**src/rtl/mem_1rw_req_ctrl.sv**
```systemverilog
// mem_1rw_req_ctrl: write/read request arbiter and read response FIFO for one mem_1rw RAM.
// Optional statistics counters are enabled by defining MEM_1RW_REQ_CTRL_STAT_EN.
module mem_1rw_req_ctrl #(
  parameter int WIDTH_ADDR     = 8,
  parameter int WIDTH_DATA     = 8,
  parameter int RD_LATENCY     = 1,
  parameter int RSP_FIFO_DEPTH = 4
) (
  input  logic                  clk,
  input  logic                  rst_n,
`ifdef MEM_1RW_REQ_CTRL_STAT_EN
  output logic [15:0]           conflict_cnt,
  output logic [15:0]           credit_stall_cnt,
`endif
  input  logic                  wr_req_valid,
  output logic                  wr_req_ready,
  input  logic [WIDTH_ADDR-1:0] wr_addr,
  input  logic [WIDTH_DATA-1:0] wr_data,
  input  logic                  rd_req_valid,
  output logic                  rd_req_ready,
  input  logic [WIDTH_ADDR-1:0] rd_addr,
  output logic                  rd_rsp_valid,
  input  logic                  rd_rsp_ready,
  output logic [WIDTH_DATA-1:0] rd_rsp_data,
  output logic                  mem_wen,
  output logic                  mem_ren,
  output logic [WIDTH_ADDR-1:0] mem_addr,
  output logic [WIDTH_DATA-1:0] mem_din,
  input  logic [WIDTH_DATA-1:0] mem_dout
);

  localparam int PW = $clog2(RSP_FIFO_DEPTH);
  localparam int CW = PW + 1;

  logic                  prio_rd;
  logic [RD_LATENCY-1:0] inflight;
  logic [CW-1:0]         outstanding;
  logic [CW-1:0]         fifo_cnt;
  logic [PW-1:0]         wptr;
  logic [PW-1:0]         rptr;
  logic [WIDTH_DATA-1:0] fifo_mem [RSP_FIFO_DEPTH];
  logic [WIDTH_ADDR-1:0] addr_q;
  logic [WIDTH_DATA-1:0] din_q;

  logic rd_credit_ok;
  logic wr_gnt;
  logic rd_gnt;
  logic push;
  logic pop;

  assign rd_credit_ok = outstanding < CW'(RSP_FIFO_DEPTH);

  // Grant: a lone stream wins; on contention the priority bit decides,
  // except that a read without credit always yields to the write.
  assign wr_gnt = rst_n & wr_req_valid &
                  (~rd_req_valid | ~rd_credit_ok | ~prio_rd);
  assign rd_gnt = rst_n & rd_req_valid & rd_credit_ok &
                  (~wr_req_valid | prio_rd);

  assign wr_req_ready = wr_gnt;
  assign rd_req_ready = rd_gnt;
  assign mem_wen      = wr_gnt;
  assign mem_ren      = rd_gnt;

  assign push         = inflight[RD_LATENCY-1];
  assign rd_rsp_valid = fifo_cnt != '0;
  assign pop          = rd_rsp_valid & rd_rsp_ready;
  assign rd_rsp_data  = fifo_mem[rptr];

  // RAM address/data mux; holds the last granted values when idle.
  always_comb begin
    mem_addr = addr_q;
    mem_din  = din_q;
    unique case (1'b1)
      wr_gnt: begin
        mem_addr = wr_addr;
        mem_din  = wr_data;
      end
      rd_gnt:  mem_addr = rd_addr;
      default: ;
    endcase
  end

  // Arbitration state, read-valid pipeline, FIFO pointers and credit count.
  always_ff @(posedge clk or negedge rst_n) begin
    if (!rst_n) begin
      prio_rd     <= 1'b0;
      inflight    <= '0;
      outstanding <= '0;
      fifo_cnt    <= '0;
      wptr        <= '0;
      rptr        <= '0;
      addr_q      <= '0;
      din_q       <= '0;
    end else begin
      if (wr_req_valid && rd_req_valid && rd_credit_ok)
        prio_rd <= ~prio_rd;
      inflight <= RD_LATENCY'({inflight, rd_gnt});
      if (wr_gnt) begin
        addr_q <= wr_addr;
        din_q  <= wr_data;
      end else if (rd_gnt) begin
        addr_q <= rd_addr;
      end
      if (push) wptr <= wptr + 1'b1;
      if (pop)  rptr <= rptr + 1'b1;
      unique case ({push, pop})
        2'b10:   fifo_cnt <= fifo_cnt + 1'b1;
        2'b01:   fifo_cnt <= fifo_cnt - 1'b1;
        default: ;
      endcase
      unique case ({rd_gnt, pop})
        2'b10:   outstanding <= outstanding + 1'b1;
        2'b01:   outstanding <= outstanding - 1'b1;
        default: ;
      endcase
    end
  end

  // Response storage; captures RAM data as the read reaches its latency.
  always_ff @(posedge clk) begin
    if (push) fifo_mem[wptr] <= mem_dout;
  end

`ifdef MEM_1RW_REQ_CTRL_STAT_EN
  // Saturating contention and credit-stall cycle counters.
  always_ff @(posedge clk or negedge rst_n) begin
    if (!rst_n) begin
      conflict_cnt     <= '0;
      credit_stall_cnt <= '0;
    end else begin
      if (wr_req_valid && rd_req_valid && conflict_cnt != 16'hFFFF)
        conflict_cnt <= conflict_cnt + 1'b1;
      if (rd_req_valid && !rd_credit_ok && credit_stall_cnt != 16'hFFFF)
        credit_stall_cnt <= credit_stall_cnt + 1'b1;
    end
  end
`endif

endmodule

```
**config.mk**
```make
export PLATFORM = ihp-sg13g2
export DESIGN_NAME = mem_1rw_req_ctrl
export DESIGN_NICKNAME = d
export VERILOG_FILES = /design/src/rtl/mem_1rw_req_ctrl.sv
export SDC_FILE = /design/constraint.sdc
export NUM_CORES = 1
export LEC_CHECK = 0
export BUFFER_PORTS_ARGS = -buffer_cell sg13g2_buf_2
export CORE_ASPECT_RATIO = 1.4
export CORE_MARGIN = 24
export CORE_UTILIZATION = 39
export CTS_CLUSTER_SIZE = 8
export DETAILED_ROUTE_END_ITERATION = 12
export PLACE_DENSITY_LB_ADDON = 0.2
export SLEW_MARGIN = 20
export SYNTH_ARGS = -nofsm -noshare
export SYNTH_HDL_FRONTEND = slang
export SYNTH_SLANG_ARGS = --single-unit
```
**constraint.sdc**
```tcl
create_clock -name clk -period 1.8 [get_ports clk]
set_input_delay 0.18 -clock clk [delete_from_list [all_inputs] [get_ports clk]]
set_output_delay 0.18 -clock clk [all_outputs]
set_load 0.03 [all_outputs]
```
### Word level (Yosys, flattened, before mapping)

Memories as Yosys holds them, arrays and structs flattened.
Index checks and enable logic that the tools add are counted.

| storage, ports and cells | value |
|---|---|
| register bits after elaboration | 28 |
| bits in writable memories | 32 |
| bits of input ports | 37 |
| output and inout bits | 29 |
| word-level logic and storage cells | 47 |
| memories kept | 1 |

| operators by class | value |
|---|---|
| add/subtract/negate cells | 6 |
| order comparisons | 1 |
| equal/unequal tests | 4 |
| multiplexer cells | 8 |
| bitwise gates (word level) | 13 |
| reductions and logical operators | 6 |

Memory list:

| memory | words | width | read ports | clocked after Yosys merged registers in | write ports | RTL line | source |
|---|---|---|---|---|---|---|---|
| fifo_mem | 4 | 8 | 1 | 0 | 1 | 41 | `logic [WIDTH_DATA-1:0] fifo_mem [RSP_FIFO_DEPTH];` |

Operators by type and width:

| operator | number |
|---|---|
| $mux W8 | 3 |
| $pmux W8 S2 | 1 |
| $pmux W3 S2 | 2 |
| $add A3 B1 Y3 const B | 2 |
| $and A1 B1 Y1 | 6 |
| $reduce_bool A2 Y1 | 3 |
| $sub A3 B1 Y3 const B | 2 |
| $add A2 B1 Y2 const B | 2 |
| $eq A2 B1 Y1 const B | 2 |
| $eq A2 B2 Y1 const B | 2 |
| $not A1 Y1 | 4 |
| $lt A3 B3 Y1 const B | 1 |
| $or A1 B1 Y1 | 3 |
| $reduce_bool A3 Y1 | 1 |
| $logic_and A1 B1 Y1 | 2 |
| $mux W1 | 2 |

### Longest topological paths before layout

Gate-level depths: netlist of the first run.

| depth | value |
|---|---|
| word-level depth | 6 |
| gate-level depth with buffers | 6 |
| depth with buffers taken out | 5 |

### Least setup slack after synthesis of the first run

OpenSTA, ideal clock, no wires.

| path | value |
|---|---|
| kind | register to output |
| start point | register outstanding[2] |
| end point | output rd_req_ready |
| arrival time | 0.933 ns |
| required time | 1.620 ns |
| path slack | 0.687 ns |
| cell stages (with the launch flop) | 7 |
| path buffers | 3 |
| path through | dfrbpq_1 > nand3b_1 > nand2b_1 > buf_4 > buf_2 > inv_1 > buf_1 |

| on the way | value |
|---|---|
| cells in the longest elaborated chain, start to end | 3 |

RTL lines:

| what | RTL line | source |
|---|---|---|
| start, declared | 37 | `logic [CW-1:0] outstanding;` |
| start signal, assigned | 113 | `2'b10: outstanding <= outstanding + 1'b1;` |
| start signal, assigned | 114 | `2'b01: outstanding <= outstanding - 1'b1;` |
| $lt A3 B3 Y1 | 51 | `assign rd_credit_ok = outstanding < CW'(RSP_FIFO_DEPTH);` |
| $and A1 B1 Y1 (2 in a row) | 57 | `assign rd_gnt = rst_n & rd_req_valid & rd_credit_ok &` |
| end, declared | 20 | `output logic rd_req_ready,` |

No other way between the ends.

### Final worst setup path of the first run

| path | value |
|---|---|
| start point | register outstanding[2] |
| end point | output mem_din[7] |

| on the way | value |
|---|---|
| cells in the longest elaborated chain, start to end | 6 |

RTL lines:

| what | RTL line | source |
|---|---|---|
| $lt A3 B3 Y1 | 51 |  |
| $not A1 Y1 | 56 | `(~rd_req_valid \| ~rd_credit_ok \| ~prio_rd);` |
| $or A1 B1 Y1 (2 in a row) | 56 |  |
| $and A1 B1 Y1 | 55 | `assign wr_gnt = rst_n & wr_req_valid &` |
| $mux W8 | 74 | `unique case (1'b1)` |
| end, declared | 28 | `output logic [WIDTH_DATA-1:0] mem_din,` |

No other way between the ends.

==> impl_results.md, run 1 <==
- Mapped Cells: 200
- Most common library cell in the layout ignoring fill and taps: buf_2
- Core Rows: 34
- Vias: between 1500 and 2000
- Wire per inst: between 20 and 30 um
- Yosys reg bits: 60
- Critical Path Start: outstanding[2]
- Synth Cell Area: 0.00492 sq mm
- # DRC: 0
- Synth warnings: 1
- Final-report max-slew violation count: 0
- Critical path peak fanout: 8
- Post-synthesis sequential area ratio: 0.597
- Final setup violation count: 0
- H-tree depth: 4
- Final Core Density: 0.503
- Failing checks: fanout limit
- Top Ports: 66
- RSZ-0062 raised after global routing: no
- Hpwl dp: 6670 um
- First-pass iteration count of the detailed router: 3
- Critical path class: flip-flop to output pin
- Clk sinks: 60
- Vias in the first global route: 2072
- Max-fanout violation count: 1
- Power share of the sequential group: 0.533
- Fill count: 690
- Crit path required time: 1.62 ns
- Grt ovf: 0
- Clock latency on the worst-skew pair: roughly 0.33 ns
- HP Class: primary input to flip-flop
- Hold path startpoint: rd_addr[7]
- Total CTS buffers: 17
- Total core area: about 0.012 sq mm
- Die Wd: 143 um
- Critical path arrival: 1.36 ns
- Final period util: 0.854
- Worst Clk Skew: 0.00652 ns
- Clock power frac: 0.197
- Hold_buf cts: 0
- Initial antenna violation count: 0
- Routed wire length: 8540 um
- FF+latch area: 0.00294 sq mm
- CTS tree: done
- Taps Inserted: 0
- Routed vias/inst: 5.48
- Largest net degree at the start of global routing: 17
- PwrDens: 862 mW/mm^2
- Die Area: around 0.026 sq mm
- Worst-path clk slew: 0.03 ns
- Tightest Pin Transition: 0.440 ns
- Startpoint Class: flip-flop
- Resized Gates After CTS: 0
- GPL Wtd Cong: 0.523
- Mean Syn Cell Area: roughly 25 sq um
- IO Port Bufs: 65
- Initial DRC Count: 72
- Share of cells above drive strength 1: 0.276
- VDD IR max: approximately 7900 uV
- Synth cell types: 27
- Multi-input logic area: ~0.0018 sq mm
- Reg2reg start: inflight
- Most frequent cells in the layout: buf_2 (66), dfrbpq_1 (60), mux2_1 (41), tiehi (32), o21ai_1 (18)
- Die Ht: 181 um
- Clock Tree Root: buf_4
- Max-Cap Viols: 0
- First-pass GRT wire length: about 14000 um
- Max Root-Sink Buffers: 2
- Final Critical Period: 1.54 ns
- Power, Total: 0.00527 W
- FMAX: about 650 MHz
- Setup repair bufs after CTS: 0
- Final Hold Vio Count: 0
- Setup_tns: 0 ns
- GR Util All Layers: 0.0489
- Crit end category: output pin
- NumNets Final: between 300 and 400
- Switching Share: 0.240
- Starting Density: 0.405
- Pleak: ~420 nW
- Fin Hold WS: 0.0413 ns
- Outcome: finished with violations
- Combinational power share: 0.270
- ANT cells: 0
- Internal: 0.00400 W
- NetSw: 0.00127 W
- Worst slew margin: 0.825
- Area grow syn2layout: 24.3%
- Routed Antenna Nets: 0
-- power groups by stage --
stage	Sequential [W]	Combinational, W	Clock [W]
floorplan	0.00275	0.00109	0
global placement	0.00283	0.00143	0
detailed placement	0.00283	0.00145	0
CTS	0.00282	0.00146	0.00106
global route	0.00286	0.00156	0.00112
finish	0.00281	0.00142	0.00104
-- routing by layer --
layer   global-route usage  routed length (um)
Metal3              0.0838                4030
Metal2               0.114                4500
Metal4                   0                   6
Metal5                   0                   0
-- worst max-delay path: stages, from the launching register on --
cell      delay, ns
dfrbpq_1       0.20
nor2b_1        0.08
a21oi_2        0.17
buf_1          0.24
mux2_1         0.22
buf_2          0.12
-- cell type report --
type	count	area share
Sequential cell	60	0.481
Multi-Input combinational cell	116	0.291
Timing Repair Buffer	78	0.112
Clock buffer	17	0.0641
Tie cell	32	0.0380
Inverter	12	0.0110
Clock inverter	4	0.00356
-- logic make-up (layout without fill, tap and decap cells) --
family / count (synthesis) / in the layout / share of synthesized area
flip-flops: 60 / 60 / 0.597
multiplexers: 49 / 49 / 0.213
AO/OA/AOI/OAI: 31 / 31 / 0.0637
AND/OR/NAND/NOR: 24 / 24 / 0.0490
buffers and inverters: 23 / 111 / 0.0402
XOR/XNOR: 12 / 12 / 0.0354
other: 1 / 32 / 0.00147
-- flip-flops by register name, summed over array words and instances (netlist names), 2 cells and up --
name         count
addr_q           8
outstanding      3
fifo_cnt         3
rptr             2
fifo_mem        32
wptr             2
din_q            8
-- Yosys cell counts, drive strengths merged --
cell    number  area (sq um)
nand3b       5          63.5
a22oi       10           108
tiehi        1          7.26
dfrbpq      60          2940
and2         2          18.1
nand2b       3          27.2
nor3         3          41.7
inv         12          67.1
nand3        3          27.2
xnor2        9           131
nor2         2          18.1
mux2        41           744
nand2        5          36.3
xor2         3          43.5
nor2b        1          9.07
a21oi        1          14.5
buf         11           131
mux4         8           305
a221oi       1          14.5
a21o         1          12.7
o21ai       18           163
-- metrics by stage --
| step | worst slack (ns) | instance area [sq um] | cells |
|---|---|---|---|
| 6_report | 0.263 | 6120 | 319 |
| 5_1_grt | 0.140 | 6120 | 319 |
| 4_1_cts | 0.234 | 6120 | 319 |
| 3_5_place_dp | 0.479 | 5700 | 298 |
| 3_3_place_gp | 0.522 | 5700 | 298 |
| 2_1_floorplan | 0.687 | 5150 | 231 |
-- worst paths after layout --
kind                       cells after the start             end  slack (ns)
max in group asynchronous                      3     fifo_cnt[0]        1.22
min reg2reg                                    1         rptr[1]        0.28
max reg2reg                                    3  fifo_mem[0][3]        0.67
min                                            3       addr_q[7]        0.04
min in group asynchronous                      1         prio_rd        0.09
max                                            5      mem_din[7]        0.26
Power figures use the tool's default switching activity.
==> run 2: changes to the inputs <==
CORE_MARGIN = 25   (was 24)
==> run 2 against run 1 <==
Compared with the run above: sequential share of layout area is 0.085 points lower; clock skew is 0.0022 ns lower; first-iteration DRC count is 28% lower; the run still ends with fanout limit unresolved; sequential power hardly changed; core utilization is 0.35 points higher.
==> impl_results.md, run 2 (synthesis gave the netlist of run 1 again) <==
- Most frequent cells in the layout: buf_2 (68), dfrbpq_1 (60), mux2_1 (41), tiehi (32), o21ai_1 (18)
- Max Root-Sink Buffers: 2 (unchanged)
- Hpwl dp: 6620 um (-0.69%)
- Share of cells above drive strength 1: 0.281 (+0.00539)
- Outcome: finished with violations
- Vias: 1768 (+1.1%)
- Reg2reg start: inflight
- Crit end category: output pin
- Routed Antenna Nets: 0 (unchanged)
- Crit path required time: 1.62 ns (about the same)
- Final-report max-slew violation count: 0 (unchanged)
- Clk sinks: 60 (unchanged)
- Largest net degree at the start of global routing: 17 (unchanged)
- Core Rows: 34 (unchanged)
- Grt ovf: 0 (unchanged)
- Failing checks: fanout limit
- Final instance area: 0.00613 sq mm (+0.18%)
- Die Wd: 145 um (+1.4%)
- H-tree depth: 4 (unchanged)
- RSZ-0062 raised after global routing: no
- Vias in the first global route: 1994 (-3.8%)
- Initial DRC Count: 52 (-28%)
- Die Area: 0.0265 sq mm (+2.5%)
- Critical path arrival: 1.41 ns (+0.05 ns)
- Layout Cells excl Fill: 320 (+0.31%)
- Critical path peak fanout: 8 (unchanged)
- Clock Tree Root: buf_4
- Most common library cell in the layout ignoring fill and taps: buf_2
- NetSw: 0.00126 W (-0.60%)
- Initial antenna violation count: 0 (unchanged)
- Total core area: 0.0121 sq mm (-0.51%)
- Routed vias/inst: 5.53 (+0.83%)
- Final setup violation count: 0 (unchanged)
- GR Util All Layers: 0.0469 (-0.00203)
- First-pass iteration count of the detailed router: 4 (+1)
- Largest register FFs: 32 (unchanged)
- PwrDens: 859 mW/mm^2 (-0.30%)
- IO Port Bufs: 65 (unchanged)
- Biggest register: fifo_mem
- GPL Wtd Cong: 0.523 (+0.11%)
- VDD IR max: 4850 uV (-39%)
- Tightest Pin Transition: 0.471 ns (+0.0312 ns)
- Area grow syn2layout: 24.5%
- ANT cells: 0 (unchanged)
- Critical Path Start: outstanding[2]
- Hold_buf cts: 0 (unchanged)
- Final Critical Period: 1.59 ns (+0.0555 ns)
- NumNets Final: 355 (+0.28%)
- Die Ht: 183 um (+1.1%)
- Final Core Density: 0.507 (+0.00347)
- Internal: 0.00400 W (about the same)
- Worst-path clk slew: 0.03 ns (about the same)
- Final Hold Vio Count: 0 (unchanged)
- # DRC: 0 (unchanged)
- Dpl cells: 299 (+0.34%)
- Combinational power share: 0.270 (about the same)
- HP Class: primary input to flip-flop
- Total CTS buffers: 17 (unchanged)
- Starting Density: 0.407 (+0.00207)
- Max-fanout violation count: 1 (unchanged)
- Setup_tns: 0 ns (unchanged)
- Power share of the sequential group: 0.533 (about the same)
- Critical path class: flip-flop to output pin
- Max-Cap Viols: 0 (unchanged)
- Wire per inst: 26.6 um (-0.59%)
- Switching Share: 0.239 (-0.00117)
- Clock power frac: 0.197 (about the same)
- Routed wire length: 8520 um (-0.28%)
- First-pass GRT wire length: 13300 um (-1.6%)
- Fill count: 670 (-2.9%)
- Worst Clk Skew: 0.00433 ns (-0.00218 ns)
- Hold path startpoint: rd_addr[1]
- CTS tree: done
- Post-placement cell area: 0.00571 sq mm (+0.19%)
- Pleak: 414 nW (-0.61%)
- Clock latency on the worst-skew pair: 0.33 ns (about the same)
- FMAX: 628 MHz (-3.5%)
- Setup repair bufs after CTS: 0 (unchanged)
- Largest registers: fifo_mem: 32 flops, addr_q: 8 flops, din_q: 8 flops
- Worst slew margin: 0.812 (-0.0124)
- Resized Gates After CTS: 0 (unchanged)
- Final period util: 0.885 (+0.0308)
- Startpoint Class: flip-flop
- Top Ports: 66 (unchanged)
- Taps Inserted: 0 (unchanged)
run 2: changes by cell type in the layout (fill, tap and decap cells not counted):
cell and change:
buf_2 +2, buf_1 -1
run 2: power by group through the flow:
stage,Clock [W],Sequential [W],Combinational [W]
after floorplan,0,0.00275,0.00109
after global placement,0,0.00282,0.00144
after detailed placement,0,0.00283,0.00145
after CTS,0.00106,0.00282,0.00145
after global routing,0.00112,0.00286,0.00154
final,0.00104,0.00281,0.00142
run 2: final cells by class:
| class | count | area (sq um) | share of cell area |
|---|---|---|---|
| Multi-Input combinational cell | 116 | 1780 | 0.290 |
| Sequential cell | 60 | 2940 | 0.480 |
| Timing Repair Buffer | 79 | 697 | 0.114 |
| Clock inverter | 4 | 21.8 | 0.00355 |
| Tie cell | 32 | 232 | 0.0379 |
| Clock buffer | 17 | 392 | 0.0640 |
| Inverter | 12 | 67.1 | 0.0110 |
run 2: per-stage QoR:
step / hold WS [ns] / worst slack [ns] / total power [W]
2_1_floorplan: 0.268 / 0.687 / 0.00384
3_3_place_gp: 0.271 / 0.454 / 0.00426
3_5_place_dp: 0.273 / 0.420 / 0.00427
4_1_cts: 0.0284 / 0.174 / 0.00533
5_1_grt: 0.0165 / 0.0777 / 0.00552
6_report: 0.0462 / 0.208 / 0.00526
run 2: path summary, 6_finish.rpt:
path	slack, ns	endpoint	depth (start not counted)
min in group asynchronous	0.22	addr_q[2]	2
max in group asynchronous	1.29	addr_q[3]	3
worst max register to register	0.63	fifo_mem[0][4]	3
worst min register to register	0.28	rptr[1]	1
worst max-delay path	0.21	mem_din[2]	6
worst min-delay path	0.05	addr_q[1]	3
run 2: routing by layer:
layer	vias up	wire, um	global-route usage
Metal2	780	4270	0.107
Metal5	-	0	0
Metal4	0	9	0
Metal1	982	-	-
Metal3	6	4230	0.0829
run 2: worst max-delay path: stages (launching register included):
cell and delay, ns:
dfrbpq_1 0.20, nor2b_1 0.07, a21oi_2 0.12, buf_2 0.15
buf_1 0.21, mux2_1 0.21, buf_2 0.12
==> run 3: changes to the inputs <==
REMOVE_ABC_BUFFERS = 1   (was not set)
TNS_END_PERCENT = 50   (was not set)
==> run 3 against run 2 <==
Compared with the run above: the run still ends with fanout limit unresolved; via count grew 2.7%; setup slack improved by 0.060 ns; design area about the same; critical path depth shrank 1; power rose by 0.82%; combinational power barely moved; hold slack worse by 0.0040 ns; register-to-register slack improved by 0.04 ns; first-iteration DRC count fell by 21%; critical endpoint is now mem_addr[4].
==> impl_results.md, run 3 (synthesis gave the netlist of run 1 again) <==
- Resized Gates After CTS: 0 (unchanged)
- Wire per inst: 28.5 um (+7.1%)
- RSZ-0062 raised after global routing: no
- Final-report max-slew violation count: 0 (unchanged)
- Max-fanout violation count: 1 (unchanged)
- Top Ports: 66 (unchanged)
- Metal4 WL: 49 um (+440%)
- Power, Total: 0.00531 W (+0.82%)
- First-pass GRT wire length: 14100 um (+5.8%)
- Routed vias/inst: 5.67 (+2.7%)
- Most frequent cells in the layout: buf_2 (66), dfrbpq_1 (60), mux2_1 (41), tiehi (32), o21ai_1 (18)
- Biggest register: fifo_mem
- FMAX: 653 MHz (+3.9%)
- Vias: 1815 (+2.7%)
- Hpwl dp: 7010 um (+5.8%)
- Worst stage delay on the critical path: 0.36 ns (+0.15 ns)
- IO Port Bufs: 65 (unchanged)
- Vias in the first global route: 2030 (+1.8%)
- Die Ht: 183 um (unchanged)
- Initial antenna violation count: 0 (unchanged)
- Die Wd: 145 um (unchanged)
- Combinational power share: 0.271 (about the same)
- Die Area: 0.0265 sq mm (unchanged)
- Starting Density: 0.407 (unchanged)
- Worst slew margin: 0.826 (+0.0140)
- Reg-to-reg endpoint: fifo_mem[0][0]
- Startpoint Class: flip-flop
- GR Util All Layers: 0.0498 (+0.00295)
- Grt ovf: 0 (unchanged)
- Worst R2R Path Depth: 3 (unchanged)
- HP Class: primary input to flip-flop
- PwrDens: 867 mW/mm^2 (+0.88%)
- Setup_tns: 0 ns (unchanged)
- Final setup violation count: 0 (unchanged)
- Final Hold Vio Count: 0 (unchanged)
- Critical path's most frequent cell: o21ai_1
- Crit end category: output pin
- Outcome: finished with violations
- VDD IR max: 9670 uV (+99%)
- Pleak: 414 nW (+0.16%)
- Tightest Pin Transition: 0.436 ns (-0.0352 ns)
- Switching Share: 0.245 (+0.00611)
- Worst-path clk slew: 0.03 ns (about the same)
- Hold path cells: 3 (unchanged)
- First-pass iteration count of the detailed router: 4 (unchanged)
- FF-to-FF setup slack: 0.67 ns (+0.04 ns)
- Metal3 wire len: 4220 um (-0.28%)
- Share of cells above drive strength 1: 0.275 (-0.00625)
- Max-Cap Viols: 0 (unchanged)
- Critical Path, Cell by Cell: nor2b_1, o21ai_1, a22oi_1, o21ai_1, buf_2
- Clock Tree Root: buf_4
- # DRC: 0 (unchanged)
- Critical path class: flip-flop to output pin
- Taps Inserted: 0 (unchanged)
- Setup repair bufs after CTS: 0 (unchanged)
- Critical path peak fanout: 8 (unchanged)
- Hold Path End: addr_q[2]
- Internal: 0.00400 W (about the same)
- Critical path arrival: 1.35 ns (-0.06 ns)
- Largest registers: fifo_mem: 32 flops, addr_q: 8 flops, din_q: 8 flops
- Routed wire length: 9120 um (+7.1%)
- Initial DRC Count: 41 (-21%)
- Worst-path cell with the longest stage delay: o21ai_1
- Crit path required time: 1.62 ns (about the same)
- Clock power frac: 0.199 (+0.002)
- Core Rows: 34 (unchanged)
- Power share of the sequential group: 0.530 (-0.003)
- Area grow syn2layout: 24.4% (about the same)
- Metal2 WL: 4850 um (+13%)
- ANT cells: 0 (unchanged)
- GPL Wtd Cong: 0.538 (+2.7%)
- Hold path startpoint: rd_addr[2]
- Clock latency on the worst-skew pair: 0.33 ns (about the same)
- NumNets Final: 355 (unchanged)
- Routed Antenna Nets: 0 (unchanged)
- Max Root-Sink Buffers: 2 (unchanged)
- Failing checks: fanout limit
- Reg2reg start: inflight
- H-tree depth: 4 (unchanged)
- Largest register FFs: 32 (unchanged)
- Total CTS buffers: 17 (unchanged)
- Worst Clk Skew: 0.00436 ns (+0.0000220 ns)
- CTS tree: done
- Hold_buf cts: 0 (unchanged)
- Total core area: 0.0121 sq mm (unchanged)
- NetSw: 0.00130 W (+3.4%)
- Largest net degree at the start of global routing: 17 (unchanged)
- Final Critical Period: 1.53 ns (-0.0598 ns)
- Clk sinks: 60 (unchanged)
- Most common library cell in the layout ignoring fill and taps: buf_2
- Final period util: 0.851 (-0.0332)
## run 3: cell types whose count changed in the layout (fill, tap and decap cells not counted)
cell / delta
buf_2: -2
buf_1: +2
## run 3: how the worst max path moves through the flow
stage	start	to	slack, ns	cells past startpoint
after global routing	outstanding[2]	mem_addr[1]	0.11	5
after global placement	rst_n	mem_addr[4]	0.53	6
after detailed placement	rst_n	mem_addr[4]	0.51	6
final	outstanding[2]	mem_addr[4]	0.27	5
after CTS	outstanding[2]	mem_addr[2]	0.25	5
after floorplan	rd_req_valid	mem_addr[0]	0.55	4
## run 3: cell type report
class,count,area (sq um)
Inverter,12,67.1
Sequential cell,60,2940
Tie cell,32,232
Clock inverter,4,21.8
Timing Repair Buffer,79,693
Clock buffer,17,392
Fill cell,668,5970
Multi-Input combinational cell,116,1780
## run 3: worst max-delay path, delay by kind of cell, from the launching register on
family          cells  cell delay, ns
compound gates      3            0.60
buf+inv             1            0.15
flops               1            0.20
simple gates        1            0.08
## run 3: routing by layer
layer | track usage | part of all wire
Metal2 | 0.122 | 0.53
Metal3 | 0.0820 | 0.46
Metal4 | 0 | 0.0054
Metal5 | 0 | 0
## run 3: power groups by stage
stage	registers (W)	clock network [W]	logic (W)
2_1_floorplan	0.00280	0	0.00101
3_3_place_gp	0.00282	0	0.00144
3_5_place_dp	0.00283	0	0.00146
4_1_cts	0.00282	0.00108	0.00147
5_1_grt	0.00287	0.00113	0.00156
6_report	0.00281	0.00105	0.00144
## run 3: through the flow
step           area (sq um)  hold slack [ns]  utilization  std cells  setup WS [ns]
5_1_grt                6120           0.0196        0.506        320          0.112
2_1_floorplan          5020            0.268            -        220          0.555
4_1_cts                6120           0.0256        0.506        320          0.248
6_report               6120           0.0422        0.506        320          0.268
3_5_place_dp           5710            0.282        0.472        299          0.513
3_3_place_gp           5710            0.271        0.472        299          0.526
